<file path="config.mk">
export PLATFORM = asap7
export DESIGN_NAME = alu_op_sequencer_flat
export DESIGN_NICKNAME = d
export VERILOG_FILES = /design/src/rtl/alu_pkg.sv /design/src/rtl/alu_op_sequencer_if.sv /design/src/rtl/regfile_8x18.sv /design/src/rtl/alu_op_sequencer.sv /design/src/flat_wrapper.sv
export SDC_FILE = /design/constraint.sdc
export NUM_CORES = 1
export LEC_CHECK = 0
export ABC_AREA = 1
export ABC_CLOCK_PERIOD_IN_PS = 280
export BUFFER_PORTS_ARGS = -buffer_cell BUFx2_ASAP7_75t_R
export CAP_MARGIN = 15
export CORE_ASPECT_RATIO = 1.1
export CORE_MARGIN = 1.2
export CORE_UTILIZATION = 50
export CORNER = TC
export DETAILED_ROUTE_END_ITERATION = 10
export PLACE_DENSITY = 0.76
export REMOVE_ABC_BUFFERS = 1
export SKIP_LAST_GASP = 1
export SLEW_MARGIN = 20
export SYNTH_ARGS = -nofsm -noshare
export SYNTH_HDL_FRONTEND = slang
export SYNTH_HIERARCHICAL = 1
export SYNTH_MINIMUM_KEEP_SIZE = 0
export SYNTH_SLANG_ARGS = --single-unit
</file>
<file path="constraint.sdc">
# times in ps, capacitances in fF
create_clock -name clk -period 280 [get_ports clk]
set_input_delay 28 -clock clk [delete_from_list [all_inputs] [get_ports clk]]
set_output_delay 28 -clock clk [all_outputs]
set_load 2 [all_outputs]
</file>
<file path="src/rtl/alu_pkg.sv">
// Shared constants for the ALU op sequencer: ALU ctrl codes, instruction
// field positions, FSM state encoding and flag bit indices.
package alu_pkg;

  localparam int ALU_W   = 18;
  localparam int INSTR_W = 18;
  localparam int REG_AW  = 3;

  localparam logic [2:0] CTRL_PASSA = 3'd0;
  localparam logic [2:0] CTRL_PASSB = 3'd1;
  localparam logic [2:0] CTRL_NOTA  = 3'd2;
  localparam logic [2:0] CTRL_ADD   = 3'd3;
  localparam logic [2:0] CTRL_SUB   = 3'd4;
  localparam logic [2:0] CTRL_OR    = 3'd5;
  localparam logic [2:0] CTRL_AND   = 3'd6;

  localparam logic [2:0] OP_CMP = 3'd7;

  localparam int OP_LSB      = 15;
  localparam int RD_LSB      = 12;
  localparam int RA_LSB      = 9;
  localparam int RB_LSB      = 6;
  localparam int IMM_SEL_BIT = 5;
  localparam int IMM_LSB     = 0;
  localparam int IMM_W       = 5;

  localparam int FLAG_Z    = 0;
  localparam int FLAG_N    = 1;
  localparam int FLAG_AGTB = 2;
  localparam int FLAG_OVF  = 3;

  typedef enum logic [1:0] {
    ST_IDLE = 2'd0,
    ST_READ = 2'd1,
    ST_EXEC = 2'd2,
    ST_WB   = 2'd3
  } seq_state_t;

  // CMP runs as a subtract so the ALU's unused code 7 is never driven.
  function automatic logic [2:0] ctrl_of_op(input logic [2:0] op);
    return (op == OP_CMP) ? CTRL_SUB : op;
  endfunction

endpackage

</file>
<file path="src/rtl/alu_op_sequencer_if.sv">
// Instruction handshake plus ALU operand/result bus between the sequencer
// (master) and the instruction source / combinational ALU (slave).
interface alu_op_sequencer_if #(
  parameter int DATA_W = 18
);
  logic              instr_valid;
  logic [17:0]       instr;
  logic              instr_ready;
  logic [DATA_W-1:0] alu_a;
  logic [DATA_W-1:0] alu_b;
  logic [2:0]        alu_ctrl;
  logic              alu_en;
  logic [DATA_W-1:0] alu_result;
  logic              alu_n;
  logic              alu_z;
  logic              alu_ovf;
  logic              alu_agtb;
  logic [3:0]        flags;
  logic              done;

  modport master (
    input  instr_valid, instr, alu_result, alu_n, alu_z, alu_ovf, alu_agtb,
    output instr_ready, alu_a, alu_b, alu_ctrl, alu_en, flags, done
  );

  modport slave (
    output instr_valid, instr, alu_result, alu_n, alu_z, alu_ovf, alu_agtb,
    input  instr_ready, alu_a, alu_b, alu_ctrl, alu_en, flags, done
  );
endinterface

</file>
<file path="src/rtl/regfile_8x18.sv">
// Register file: two combinational read ports, a debug read port and one
// synchronous write port; cleared synchronously on rst.
module regfile_8x18 #(
  parameter int DATA_W = 18,
  parameter int NREG   = 8,
  parameter int AW     = $clog2(NREG)
) (
  input  logic              clk,
  input  logic              rst,
  input  logic              we,
  input  logic [AW-1:0]     waddr,
  input  logic [DATA_W-1:0] wdata,
  input  logic [AW-1:0]     raddr_a,
  output logic [DATA_W-1:0] rdata_a,
  input  logic [AW-1:0]     raddr_b,
  output logic [DATA_W-1:0] rdata_b,
  input  logic [AW-1:0]     dbg_addr,
  output logic [DATA_W-1:0] dbg_data
);

  logic [DATA_W-1:0] regs [NREG];

  always_ff @(posedge clk) begin
    if (rst) begin
      for (int i = 0; i < NREG; i++) begin
        regs[i] <= '0;
      end
    end else if (we) begin
      regs[waddr] <= wdata;
    end
  end

  assign rdata_a  = regs[raddr_a];
  assign rdata_b  = regs[raddr_b];
  assign dbg_data = regs[dbg_addr];

endmodule

</file>
<file path="src/rtl/alu_op_sequencer.sv">
// Four-state initiator for the 18-bit ALU: IDLE -> READ -> EXEC -> WB.
// Optional build macro IMM_OPERAND_EN: instr[5] selects a sign-extended 5-bit immediate as operand B.
module alu_op_sequencer
  import alu_pkg::*;
#(
  parameter int DATA_W = ALU_W,
  parameter int NREG   = 8
) (
  input  logic                  clk,
  input  logic                  rst,
  alu_op_sequencer_if.master    bus,
  input  logic [REG_AW-1:0]     dbg_addr,
  output logic [DATA_W-1:0]     dbg_data
);

  seq_state_t state, state_nxt;

  logic [INSTR_W-1:0] instr_q;
  logic [2:0]         op;
  logic [REG_AW-1:0]  rd, ra, rb;
  logic [DATA_W-1:0]  rdata_a, rdata_b, opnd_b;
  logic [DATA_W-1:0]  alu_a_q, alu_b_q;
  logic [2:0]         alu_ctrl_q;
  logic [3:0]         flags_q, flags_in;
  logic               ready_c, alu_en_c, done_c, wb_we;

  assign op = instr_q[OP_LSB +: 3];
  assign rd = instr_q[RD_LSB +: REG_AW];
  assign ra = instr_q[RA_LSB +: REG_AW];
  assign rb = instr_q[RB_LSB +: REG_AW];

  regfile_8x18 #(
    .DATA_W (DATA_W),
    .NREG   (NREG),
    .AW     (REG_AW)
  ) u_regfile (
    .clk      (clk),
    .rst      (rst),
    .we       (wb_we),
    .waddr    (rd),
    .wdata    (bus.alu_result),
    .raddr_a  (ra),
    .rdata_a  (rdata_a),
    .raddr_b  (rb),
    .rdata_b  (rdata_b),
    .dbg_addr (dbg_addr),
    .dbg_data (dbg_data)
  );

`ifdef IMM_OPERAND_EN
  assign opnd_b = instr_q[IMM_SEL_BIT]
                ? {{(DATA_W-IMM_W){instr_q[IMM_LSB+IMM_W-1]}}, instr_q[IMM_LSB +: IMM_W]}
                : rdata_b;
`else
  logic unused_imm;
  assign unused_imm = ^instr_q[IMM_SEL_BIT:IMM_LSB];
  assign opnd_b     = rdata_b;
`endif

  always_comb begin
    flags_in            = '0;
    flags_in[FLAG_Z]    = bus.alu_z;
    flags_in[FLAG_N]    = bus.alu_n;
    flags_in[FLAG_AGTB] = bus.alu_agtb;
    flags_in[FLAG_OVF]  = bus.alu_ovf;
  end

  always_ff @(posedge clk) begin
    if (rst) begin
      state <= ST_IDLE;
    end else begin
      state <= state_nxt;
    end
  end

  // Strobes are masked by rst so an aborted operation never pulses done or alu_en.
  always_comb begin
    state_nxt = state;
    ready_c   = 1'b0;
    alu_en_c  = 1'b0;
    done_c    = 1'b0;
    wb_we     = 1'b0;
    case (state)
      ST_IDLE: begin
        ready_c = 1'b1;
        if (bus.instr_valid) begin
          state_nxt = ST_READ;
        end
      end
      ST_READ: begin
        state_nxt = ST_EXEC;
      end
      ST_EXEC: begin
        alu_en_c  = !rst;
        state_nxt = ST_WB;
      end
      ST_WB: begin
        done_c    = !rst;
        wb_we     = (op != OP_CMP);
        state_nxt = ST_IDLE;
      end
      default: begin
        state_nxt = ST_IDLE;
      end
    endcase
  end

  always_ff @(posedge clk) begin
    if (rst) begin
      instr_q    <= '0;
      alu_a_q    <= '0;
      alu_b_q    <= '0;
      alu_ctrl_q <= CTRL_PASSA;
      flags_q    <= '0;
    end else begin
      if (state == ST_IDLE && bus.instr_valid) begin
        instr_q <= bus.instr;
      end
      if (state == ST_READ) begin
        alu_a_q    <= rdata_a;
        alu_b_q    <= opnd_b;
        alu_ctrl_q <= ctrl_of_op(op);
      end
      if (state == ST_WB) begin
        flags_q <= flags_in;
      end
    end
  end

  assign bus.instr_ready = ready_c;
  assign bus.alu_en      = alu_en_c;
  assign bus.done        = done_c;
  assign bus.alu_a       = alu_a_q;
  assign bus.alu_b       = alu_b_q;
  assign bus.alu_ctrl    = alu_ctrl_q;
  assign bus.flags       = flags_q;

endmodule

</file>
<file path="src/flat_wrapper.sv">
// flat-port wrapper written by rule: the top's interface ports become plain ports
module alu_op_sequencer_flat import alu_pkg::*;
#(
  parameter int DATA_W = ALU_W,
  parameter int NREG   = 8
)
  (clk, rst, dbg_addr, dbg_data, bus_instr_valid, bus_instr, bus_alu_result, bus_alu_n, bus_alu_z, bus_alu_ovf, bus_alu_agtb, bus_instr_ready, bus_alu_a, bus_alu_b, bus_alu_ctrl, bus_alu_en, bus_flags, bus_done);
  alu_op_sequencer_if #(.DATA_W(DATA_W)) bus_i ();
  input  logic clk;
  input  logic rst;
  input  logic [REG_AW-1:0] dbg_addr;
  output logic [DATA_W-1:0] dbg_data;
  input wire logic [$bits(bus_i.instr_valid)-1:0] bus_instr_valid;
  input wire logic [$bits(bus_i.instr)-1:0] bus_instr;
  input wire logic [$bits(bus_i.alu_result)-1:0] bus_alu_result;
  input wire logic [$bits(bus_i.alu_n)-1:0] bus_alu_n;
  input wire logic [$bits(bus_i.alu_z)-1:0] bus_alu_z;
  input wire logic [$bits(bus_i.alu_ovf)-1:0] bus_alu_ovf;
  input wire logic [$bits(bus_i.alu_agtb)-1:0] bus_alu_agtb;
  output wire logic [$bits(bus_i.instr_ready)-1:0] bus_instr_ready;
  output wire logic [$bits(bus_i.alu_a)-1:0] bus_alu_a;
  output wire logic [$bits(bus_i.alu_b)-1:0] bus_alu_b;
  output wire logic [$bits(bus_i.alu_ctrl)-1:0] bus_alu_ctrl;
  output wire logic [$bits(bus_i.alu_en)-1:0] bus_alu_en;
  output wire logic [$bits(bus_i.flags)-1:0] bus_flags;
  output wire logic [$bits(bus_i.done)-1:0] bus_done;
  assign bus_i.instr_valid = bus_instr_valid;
  assign bus_i.instr = bus_instr;
  assign bus_i.alu_result = bus_alu_result;
  assign bus_i.alu_n = bus_alu_n;
  assign bus_i.alu_z = bus_alu_z;
  assign bus_i.alu_ovf = bus_alu_ovf;
  assign bus_i.alu_agtb = bus_alu_agtb;
  assign bus_instr_ready = bus_i.instr_ready;
  assign bus_alu_a = bus_i.alu_a;
  assign bus_alu_b = bus_i.alu_b;
  assign bus_alu_ctrl = bus_i.alu_ctrl;
  assign bus_alu_en = bus_i.alu_en;
  assign bus_flags = bus_i.flags;
  assign bus_done = bus_i.done;
  alu_op_sequencer #(.DATA_W(DATA_W), .NREG(NREG)) u_core (.clk(clk), .rst(rst), .bus(bus_i), .dbg_addr(dbg_addr), .dbg_data(dbg_data));
endmodule
</file>
==> results of run 1 <==
==> state kept, by name, indices dropped and copies added (netlist names) <==
name / cells
u_core/u_regfile/regs: 144
u_core/bus.alu_a: 18
u_core/bus.alu_b: 18
u_core/instr_q: 12
u_core/bus.flags: 4
u_core/bus.alu_ctrl: 3
u_core/state: 2
==> cells in the mapped netlist <==
master    count  area share (%)
AND2x2      110             4.4
AND2x4        1           0.066
AND3x1        1           0.040
AND3x4        1           0.093
AO21x1       41             1.6
AOI21x1     150             7.9
BUFx12f       1            0.12
BUFx2        96             3.2
BUFx3        33             1.3
BUFx4         3            0.14
BUFx4f        3            0.16
BUFx5         1           0.053
BUFx6f       18             1.2
DFFHQNx1    201              27
INVx1       170             3.4
INVx2         5            0.13
INVx3         3           0.099
INVx4         6            0.24
INVx5         1           0.046
NAND2x1     277              11
NAND2x2       1           0.066
NAND3x1     145              11
NOR2x1      138             5.5
NOR2x2        6            0.40
NOR3x1        1           0.073
OA211x2       1           0.053
OA21x2        2           0.093
OAI21x1     382              20
OR2x2        36             1.4
==> area by class of cell <==
cell class,instances,area share (%)
multi-input cells,1293,55.35
flip-flops and latches,201,22.45
repair buffers,376,14.25
inverters,185,3.741
clock buffers,21,2.222
well taps,162,1.809
clock inverters,2,0.1787
==> power by group through the flow <==
stage | combinational [mW] | clock (mW) | sequential, mW
final | 0.583 | 0.773 | 0.884
after global routing | 0.604 | 0.800 | 0.884
after CTS | 0.557 | 0.778 | 0.886
after detailed placement | 0.535 | 0 | 0.913
after global placement | 0.530 | 0 | 0.913
after floorplan | 0.413 | 0 | 0.916
==> per-layer routing <==
metal	track usage, %	share of wire, %
M4	1.417	9.9
M7	0	0
M5	1.837	1.9
M3	24.41	52
M2	24.90	36
M6	0	0
==> cells by family (layout without fill, tap and decap cells) <==
logic type             count (synthesis)  in the layout
AND/OR/NAND/NOR                      717            717
AO/OA/AOI/OAI                        576            576
flip-flops                           201            201
buffers and inverters                340            584
==> metrics by stage <==
step	total power, mW	hold slack [ps]
after CTS	2.221	0.4326
after detailed placement	1.448	52.09
final	2.240	3.997
after global routing	2.287	1.739
after floorplan	1.329	22.71
after global placement	1.442	51.67
==> tightest hold or removal path: stages <==
cell,delay [ps]
BUFx2,15
BUFx2,17
BUFx2,18
OAI21x1,12
NOR2x1,10
==> how the worst max path moves through the flow <==
stage                              endpoint  cells past startpoint         startpoint
2_1_floorplan           u_core/bus.alu_a[0]                      8  u_core/instr_q[9]
3_3_place_gp    u_core/u_regfile/regs[4][4]                      9    u_core/state[0]
3_5_place_dp    u_core/u_regfile/regs[4][4]                      9    u_core/state[0]
4_1_cts         u_core/u_regfile/regs[5][7]                     10    u_core/state[1]
5_1_grt        u_core/u_regfile/regs[0][11]                      9    u_core/state[1]
6_report       u_core/u_regfile/regs[3][17]                     10    u_core/state[1]
==> timing repair <==
action,in CTS,in global routing
hold buffers,52,1
setup buffers,9,110
gates resized for setup,47,115
endpoints found under the hold margin,161,1
endpoints found under the setup margin,16,164
gates cloned,2,12
pin swaps,7,22
==> run_results.csv, run 1 <==
group,metric,value,unit
finish,layout_cell_share_with_drive_strength_beyond_1,33.06,%
hold_path,timing.hold.worst.class,"input pin to flop",
cts,worstSkewPairLatency,83,ps
yosys,synthDistinctLibCells,29,
finish,final_design_area_no_fill,261.1,sq um
cts,clk_pin_slew,16,ps
die,initial_core_util,50.49,%
setup_path,critical_path_peak_fanout,6,
routing,dr.first_iter.drc_count,242,
timing,timing.slew.headroom,53.50,%
global_route,grt_max_degree,45,
power_and_ir_drop,internal_power,1.509,mW
finish,final.fill_count,2034,
timing,fin_ws,-14.08,ps
finish,antenna_cells_inserted,0,
yosys,post_synth.cell_area_avg,0.1203,sq um
routing,detail-route-antenna-nets,0,
yosys,complex_gate_fraction_of_the_synthesized_area,29.89,%
setup_path,r2r_cell_count,10,
routing,detail_route.first_pass.iterations,4,
finish,instances_no_fill,2240,
power_and_ir_drop,p_leak,268.0,nW
routing,post-route-drc-count,0,
yosys,post_synthesis_register_bit_count,201,
timing,fin_crit_sh,105.0,%
timing,clock.fmax,3400,MHz
finish,layout.core_utilization,59.76,%
power_and_ir_drop,seqPwrFrac,39.5,%
placement,dp_slack,13.65,ps
run,max-cap-violations,0,
die,core.rowCount,81,
setup_path,timing.critical_path.required,346,ps
setup_path,crit_path_top_delay_cell,"DFFHQNx2",
die,fp.coreArea,437.0,sq um
hold_path,whs_path_depth,5,
die,die_h,24.43,um
global_route,grt-ovfl-total,0,
hold_path,worst_hold_startpoint,"bus_instr[12]",
yosys,synth_xor_xnor_area_share,0,%
placement,numPortBuffers,103,
power_and_ir_drop,power_density,8580,nW/um^2
yosys,cells_after_synth,1834,
routing,route.final.wire_length,5368,um
finish,layout.cells.most_common,"OAI21x1",
global_route,grt_first_pass_wirelength,7681,um
yosys,mapped_cell_area,220.6,sq um
routing,m4WireLength,531,um
die,die_width,22.43,um
power_and_ir_drop,worst_ir_drop_vdd,5.189,mV
setup_path,path_delay_family,"buffers and inverters",
timing,timing_worst_slew_pin_value,148.8,ps
die,die_area,548.0,sq um
setup_path,crit_path_end_kind,"flop",
setup_path,endpoint_of_the_worst_register_to_register_path,"u_core/u_regfile/regs[3][17]",
cts,tritoncts_clock_tree,"built",
placement,post-dp-hpwl,3453,um
cts,tritoncts.num_buffers,14,
setup_path,timing.rr.start,"u_core/state[1]",
cts,clock_tree.root_cell,"BUFx8",
yosys,synth_adder_area_share,0,%
setup_path,worstSetupStartpointType,"flop",
finish,nets,2117,
yosys,ys.warnings.count,34,
power_and_ir_drop,comb_pwr_share,26.0,%
placement,cell_area_after_placement,230.2,sq um
yosys,synth_simple_gate_area_share,33.52,%
finish,seq_area,58.63,sq um
setup_path,worst_path_largest_cell_delay,72,ps
routing,detail_route.wirelength.m2,1941,um
finish,final_cell_mix,"382 x OAI21x1, 275 x NAND2x1, 200 x DFFHQNx1",
power_and_ir_drop,netSwitchingFraction,32.65,%
placement,placedCellCount,2032,
timing,finalSetupViolCount,136,
setup_path,rrSetupSlack,-14,ps
cts,clock_sink_count,201,
setup_path,worst_ep_arrival_time,360,ps
cts,cts.path.max_buffers,3,
timing,fin_tns_setup,-1074,ps
finish,multi_input_comb_area,144.5,sq um
global_route,grtUsageTotal,10.95,%
timing,fin_crit,294.1,ps
hold_path,min_to,"u_core/instr_q[12]",
power_and_ir_drop,total_switching_power,0.7315,mW
setup_path,path_cells,"BUFx6f, NOR2x2, INVx2, AOI21x1, NAND2x2, NOR2x2, BUFx6f, BUFx16f, NAND3x1, OAI21x1",
cts,clock_tree.htree_level_count,1,
timing,setup_repair_after_global_routing_missed_its_margin,"true",
global_route,via_count_of_the_first_global_routing_pass,14470,
routing,detail_route.wl_per_cell,2.396,um
routing,vias_per_instance,7.308,
run_status,status,"finished with violations",
die,design.portCount,110,
setup_path,path_buf_inv,4,
run_status,violations,"negative setup slack",
placement,gp_congestion,0.5687,
power_and_ir_drop,pwr-share-clk,34.5,%
timing,finalMaxSlewViolations,0,
timing,final.setup_skew,6.643,ps
finish,synthToLayoutAreaGrowth,18.35,%
yosys,main_combinational_cell_family_by_area_after_synthesis,"simple AND/OR/NAND/NOR gates",
setup_path,setup.worst_path.class,"flop to flop",
routing,route.vias.total,16370,
timing,finalHoldViolCount,0,
routing,wl_m3,2793,um
yosys,ys_seq_area_share,26.56,%
Power figures use the tool's default switching activity.
==> inputs of run 2 (changes only) <==
--- a/config.mk
+++ b/config.mk
@@ -7,14 +7,16 @@
 export LEC_CHECK = 0
 export ABC_AREA = 1
 export ABC_CLOCK_PERIOD_IN_PS = 280
-export BUFFER_PORTS_ARGS = -buffer_cell BUFx2_ASAP7_75t_R
 export CAP_MARGIN = 15
+export CELL_PAD_IN_SITES_DETAIL_PLACEMENT = 0
+export CELL_PAD_IN_SITES_GLOBAL_PLACEMENT = 2
 export CORE_ASPECT_RATIO = 1.1
 export CORE_MARGIN = 1.2
-export CORE_UTILIZATION = 50
+export CORE_UTILIZATION = 38
 export CORNER = TC
 export DETAILED_ROUTE_END_ITERATION = 10
-export PLACE_DENSITY = 0.76
+export DONT_BUFFER_PORTS = 1
+export PLACE_DENSITY = 0.83
 export REMOVE_ABC_BUFFERS = 1
 export SKIP_LAST_GASP = 1
 export SLEW_MARGIN = 20
==> run_results.csv, run 2 (synthesis results as in run 1) <==
group,metric,value,unit
run_status,status,"complete, no violations",
routing,detail_route.wl_per_cell,2.643,um
setup_path,worstSetupStartpointType,"flop",
global_route,via_count_of_the_first_global_routing_pass,14250,
global_route,grtUsageTotal,9.261,%
setup_path,endpoint_of_the_worst_register_to_register_path,"u_core/u_regfile/regs[6][8]",
setup_path,path_delay_family,"simple AND/OR/NAND/NOR gates",
setup_path,worst_path_largest_cell_delay,68,ps
timing,finalHoldViolCount,0,
setup_path,crit_path_top_delay_cell,"DFFHQNx2",
finish,instances_no_fill,2069,
setup_path,crit_path_frequent_cell,"NOR2x2",
setup_path,setup.worst_path.class,"flop to flop",
timing,fin_crit,278.8,ps
cts,clock_tree.htree_level_count,1,
placement,gp_congestion,0.5552,
setup_path,crit_path_start,"u_core/state[1]",
cts,clock_sink_count,201,
die,design.portCount,110,
setup_path,timing.critical_path.required,352,ps
cts,cts.path.max_buffers,3,
setup_path,crit_path_end_kind,"flop",
routing,vias_per_instance,7.390,
global_route,grt_max_degree,145,
timing,finalMaxSlewViolations,0,
cts,tritoncts_clock_tree,"built",
global_route,grt-ovfl-total,0,
setup_path,path_cells,"NOR2x2, INVx2, AOI21x1, NAND2x2, NOR2x2, BUFx24, NAND3x2, OAI21x1",
timing,timing_worst_slew_pin_value,209.1,ps
routing,route.vias.total,15290,
power_and_ir_drop,worst_ir_drop_vdd,3.884,mV
die,fp.coreArea,574.9,sq um
setup_path,critical_path_peak_fanout,24,
placement,placedCellCount,1937,
routing,post-route-drc-count,0,
finish,synthToLayoutAreaGrowth,8.386,%
finish,final_cell_mix,"382 x OAI21x1, 275 x NAND2x1, 200 x DFFHQNx1",
finish,max_ffs_per_register,144,
timing,fin_crit_sh,99.56,%
placement,dp_slack,-12.32,ps
die,core.rowCount,93,
die,initial_core_util,38.38,%
setup_path,path_depth,8,
timing,fin_ws,1.236,ps
power_and_ir_drop,power_density,9036,nW/um^2
finish,register_name_with_the_most_flops,"u_core/u_regfile/regs",
power_and_ir_drop,p_leak,222.5,nW
finish,layout.cells.most_common,"OAI21x1",
setup_path,worst_ep_arrival_time,351,ps
cts,worstSkewPairLatency,82,ps
routing,route.final.wire_length,5468,um
timing,final.setup_skew,6.809,ps
timing,finalSetupViolCount,0,
hold_path,worst_hold_startpoint,"bus_instr_valid",
setup_path,path_buf_inv,2,
timing,clock.fmax,3587,MHz
setup_path,r2r_cell_count,8,
finish,antenna_cells_inserted,0,
hold_path,timing.hold.worst.class,"input pin to flop",
cts,clk_pin_slew,18,ps
cts,clock_tree.root_cell,"BUFx8",
global_route,grt_first_pass_wirelength,8167,um
finish,layout_cell_share_with_drive_strength_beyond_1,21.30,%
die,die_h,27.67,um
timing,timing.slew.headroom,34.65,%
cts,tritoncts.num_buffers,14,
placement,post-dp-hpwl,3712,um
routing,detail-route-antenna-nets,0,
timing,fin_tns_setup,0,ps
run,max-cap-violations,0,
placement,numPortBuffers,0,
die,die_area,702.1,sq um
timing,setup_repair_after_global_routing_missed_its_margin,"true",
setup_path,timing.rr.start,"u_core/state[1]",
die,die_width,25.37,um
setup_path,crit_end,"u_core/u_regfile/regs[6][8]",
setup_path,rrSetupSlack,1,ps
finish,nets,1922,
routing,detail_route.first_pass.iterations,4,
routing,dr.first_iter.drc_count,155,
==> run 2: cell count changes in the layout (fill, tap and decap cells not counted), sizes merged <==
cell / change
INV: +1
BUF: -195
CKINVDC: -1
==> run 2: through the flow <==
| step | hold WS [ps] | util, % | cell area, sq um | power (mW) |
|---|---|---|---|---|
| finish | 7.448 | 41.60 | 239.1 | 2.161 |
| global route | 4.306 | 41.60 | 239.1 | 2.217 |
| CTS | 2.271 | 41.20 | 236.9 | 2.168 |
| detailed placement | 29.67 | 38.82 | 223.2 | 1.397 |
| global placement | 29.65 | 38.82 | 223.2 | 1.394 |
| floorplan | 22.71 | - | 207.1 | 1.329 |
==> run 2: worst register-to-register path: cells and delay by family, from the launching register on <==
| family | cells | stage delay [ps] |
|---|---|---|
| and+or+nand+nor | 4 | 122 |
| DFF | 1 | 68 |
| buffers and inverters | 2 | 48 |
| AOI/OAI and AO/OA | 2 | 32 |
==> run 2: layout make-up <==
| cell class | instances | area, sq um |
|---|---|---|
| fill | 2780 | 335.8 |
| multi-input combinational | 1293 | 141.6 |
| sequential | 201 | 58.63 |
| timing repair buffer | 181 | 19.13 |
| inverter | 185 | 8.763 |
| clock buffer | 21 | 5.438 |
| tap | 186 | 5.424 |
| clock inverter | 2 | 0.1750 |
==> run 2: timing repair <==
action,in CTS,in global routing
setup buffers,0,1
cloned,0,2
pin swaps,0,5
endpoints found under the hold margin,201,0
hold buffers,107,0
setup endpoints to repair,30,55
==> run 2: how the worst min path moves through the flow <==
stage	endpoint	slack (ps)	cells after the start
finish	u_core/instr_q[13]	7	4
global route	u_core/instr_q[10]	4	4
global placement	u_core/bus.alu_a[16]	30	1
CTS	u_core/instr_q[10]	2	4
floorplan	u_core/bus.alu_a[0]	23	1
detailed placement	u_core/bus.alu_ctrl[2]	30	1
==> run 2: layer usage <==
metal / global-route usage [%] / vias to the layer above / wire length, um / share of wire (%)
M1: - / 5965 / - / -
M2: 22.07 / 8641 / 2263 / 41
M3: 19.94 / 598 / 2780 / 51
M4: 1.213 / 86 / 328 / 6.0
M5: 1.289 / 0 / 95 / 1.7
M6: 0 / 0 / 0 / 0
M7: 0 / - / 0 / 0
==> run 2: where the power goes <==
part	switching (mW)	internal, mW
Clock	0.322	0.410
Combinational	0.369	0.175
Sequential	0.00928	0.876
==> inputs of run 3 (changes only) <==
--- a/config.mk
+++ b/config.mk
@@ -5,7 +5,6 @@
 export SDC_FILE = /design/constraint.sdc
 export NUM_CORES = 1
 export LEC_CHECK = 0
-export ABC_AREA = 1
 export ABC_CLOCK_PERIOD_IN_PS = 280
 export CAP_MARGIN = 15
 export CELL_PAD_IN_SITES_DETAIL_PLACEMENT = 0
==> run_results.csv, run 3 <==
group,metric,value,unit
power_and_ir_drop,total_switching_power,0.5805,mW
setup_path,timing.critical_path.required,355,ps
timing,fin_tns_setup,-1525,ps
timing,fin_crit,307.2,ps
power_and_ir_drop,seqPwrFrac,42.6,%
setup_path,path_buf_inv,3,
setup_path,rrSetupSlack,-27,ps
finish,final_cell_mix,"270 x OA211x2, 211 x NAND2x1, 195 x DFFHQNx1",
routing,vias_per_instance,8.062,
cts,tritoncts.num_buffers,14,
power_and_ir_drop,pwr-share-clk,35.5,%
routing,detail_route.wirelength.m2,2072,um
power_and_ir_drop,comb_pwr_share,21.9,%
finish,synthToLayoutAreaGrowth,22.20,%
timing,clock.fmax,3255,MHz
yosys,cells_after_synth,1424,
yosys,synthTopCellsByCount,"270 x OA211x2, 229 x NAND2x1, 201 x DFFHQNx1, 171 x INVx1, 145 x OA21x2",
setup_path,worst_ep_arrival_time,382,ps
yosys,largest_area_contributor_in_the_synthesized_netlist,"DFFHQNx1",
finish,max_ffs_per_register,144,
finish,layout_cell_share_with_drive_strength_beyond_1,50.69,%
global_route,grtUsageTotal,9.908,%
placement,post-dp-hpwl,2817,um
timing,setup_repair_after_global_routing_missed_its_margin,"true",
yosys,ys_seq_area_share,33.73,%
run_status,violations,"negative setup slack",
power_and_ir_drop,netSwitchingFraction,27.34,%
yosys,post_synth.cell_area_avg,0.1220,sq um
yosys,asyncSetResetFlopFracSynth,0,%
setup_path,critical_path_peak_fanout,22,
setup_path,worstSetupStartpointType,"flop",
timing,final.setup_skew,7.350,ps
global_route,grt_util_m3,19.99,%
routing,m4WireLength,596,um
power_and_ir_drop,power_density,9998,nW/um^2
setup_path,crit_path_frequent_cell,"OA211x2",
cts,cts.path.max_buffers,3,
setup_path,setup.worst_path.class,"flop to flop",
finish,register_name_with_the_most_flops,"u_core/u_regfile/regs",
yosys,synth.top_cells.by_area,"DFFHQNx1 34%, OA211x2 18%, NAND2x1 12%",
power_and_ir_drop,p_leak,256.0,nW
global_route,grt_busiest_layer,"M2",
cts,clock_tree.root_cell,"BUFx8",
run_status,status,"finished with violations",
timing,timing.slew.headroom,26.44,%
yosys,yosys.area.top_type_share,33.73,%
routing,route.vias.total,14780,
setup_path,r2r_cell_count,7,
die,design.portCount,110,
global_route,grt-ovfl-total,0,
routing,detail_route.first_pass.iterations,4,
placement,gp_congestion,0.5516,
cts,clk_pin_slew,16,ps
global_route,grt_first_pass_wirelength,7005,um
finish,nets,1709,
placement,placedCellCount,1531,
cts,clock_sink_count,201,
setup_path,crit_path_end_kind,"flop",
global_route,gr-usage-m4,2.211,%
setup_path,path_cells,"INVx4, BUFx3, BUFx16f, OA211x2, OR4x1, OR3x1, OA211x2",
setup_path,worst_path_largest_cell_delay,71,ps
timing,fin_ws,-27.17,ps
die,die_h,24.83,um
yosys,synth.most_common_cell,"OA211x2",
yosys,mapped_cell_area,173.8,sq um
placement,numPortBuffers,0,
yosys,ys.warnings.count,34,
yosys,postSynth.topFlopCell,"DFFHQNx1",
setup_path,crit_path_top_delay_cell,"DFFHQNx2",
power_and_ir_drop,internal_power,1.542,mW
setup_path,path_delay_family,"buffers and inverters",
cts,worstSkewPairLatency,84,ps
timing,timing_worst_slew_pin_value,235.4,ps
cts,tritoncts_clock_tree,"built",
finish,final.fill_count,2232,
hold_path,worst_hold_startpoint,"bus_alu_result[16]",
hold_path,timing.hold.worst.class,"input pin to flop",
setup_path,endpoint_of_the_worst_register_to_register_path,"u_core/bus.alu_a[4]",
timing,finalMaxSlewViolations,0,
die,core.rowCount,82,
finish,layout.cells.most_common,"OA211x2",
finish,instances_no_fill,1833,
routing,dr.first_iter.drc_count,322,
routing,detail-route-antenna-nets,0,
routing,route.final.wire_length,5353,um
routing,post-route-drc-count,0,
die,die_width,22.79,um
routing,wl_m3,2555,um
global_route,grt_max_degree,145,
yosys,synthDistinctLibCells,23,
die,fp.coreArea,449.5,sq um
die,die_area,565.7,sq um
timing,finalHoldViolCount,0,
timing,finalSetupViolCount,155,
hold_path,whs_path_depth,4,
die,initial_core_util,38.65,%
global_route,gr-usage-m2,24.15,%
hold_path,min_to,"u_core/u_regfile/regs[5][16]",
timing,fin_crit_sh,109.7,%
routing,detail_route.wl_per_cell,2.920,um
run,max-cap-violations,0,
cts,clock_tree.htree_level_count,1,
finish,antenna_cells_inserted,0,
setup_path,crit_path_start,"u_core/instr_q[9]",
yosys,post_synthesis_register_bit_count,201,
setup_path,timing.rr.start,"u_core/instr_q[9]",
global_route,via_count_of_the_first_global_routing_pass,12250,
power_and_ir_drop,worst_ir_drop_vdd,4.623,mV
## run 3: changes by cell type in the layout (fill, tap and decap cells not counted), sizes merged, moves of 49 or more
cell | previous run | this run
AND2 | 111 | 9
BUF | 202 | 370
OR4 | 0 | 58
NAND3 | 145 | 1
OA21 | 2 | 145
NAND2 | 278 | 229
OA211 | 1 | 270
NOR2 | 144 | 9
OAI21 | 382 | 144
AOI21 | 150 | 3
## run 3: tightest hold or removal path, stage by stage
cell	delay, ps
BUFx2	15
BUFx2	18
BUFx2	21
OA21x2	24
## run 3: power groups by stage
stage / combinational (mW) / sequential, mW / clock [mW]
after CTS: 0.438 / 0.905 / 0.756
final: 0.466 / 0.904 / 0.753
after detailed placement: 0.344 / 0.931 / 0
after global routing: 0.483 / 0.903 / 0.779
after global placement: 0.342 / 0.931 / 0
after floorplan: 0.306 / 0.935 / 0
## run 3: what timing repair did
action,CTS,global route
hold endpoints to repair,163,0
hold buffers,107,0
setup buffers,43,84
gates cloned,18,28
pin swaps,24,91
endpoints found under the setup margin,153,190
## run 3: how the worst max path moves through the flow
| stage | cells past startpoint | slack [ps] | endpoint |
|---|---|---|---|
| finish | 7 | -27 | u_core/bus.alu_a[4] |
| global route | 8 | -32 | u_core/bus.alu_a[13] |
| CTS | 7 | -16 | u_core/bus.alu_a[4] |
| detailed placement | 7 | -15 | u_core/bus.alu_b[15] |
| global placement | 7 | -16 | u_core/bus.alu_b[15] |
| floorplan | 6 | -409 | u_core/bus.alu_a[0] |
## run 3: final cells by class
cell class | instances | area, sq um | share of cell area [%]
Multi-Input combinational cell | 919 | 97.22 | 45.79
Tap cell | 164 | 4.782 | 2.252
Timing Repair Buffer | 350 | 37.41 | 17.62
Timing Repair inverter | 4 | 0.4374 | 0.2060
Sequential cell | 201 | 58.70 | 27.65
Clock buffer | 20 | 5.642 | 2.657
Clock inverter | 2 | 0.1458 | 0.06867
Inverter | 173 | 7.990 | 3.763
## run 3: kinds of logic (layout without fill, tap and decap cells)
family / after synthesis / in the layout / synth area share [%]
compound gates: 564 / 564 / 36.61
flops: 201 / 201 / 33.73
buf+inv: 304 / 549 / 11.08
simple gates: 355 / 355 / 18.58
## run 3: layer usage
metal	up-vias	part of all wire (%)
M4	120	11
M5	0	2.4
M1	5460	-
M3	987	48
M2	8210	39
M6	0	0
M7	-	0
## run 3: per-stage QoR
stage          util (%)  area (sq um)  setup slack, ps  hold WS (ps)  total power [mW]
2_1_floorplan         -         162.1           -408.6         22.71             1.241
3_3_place_gp      39.21         176.3           -16.05         39.44             1.274
3_5_place_dp      39.21         176.3           -15.23         39.61             1.276
4_1_cts           44.15         198.5           -15.75         6.708             2.099
5_1_grt           47.23         212.3           -32.42         8.619             2.165
6_report          47.23         212.3           -27.17         9.560             2.123
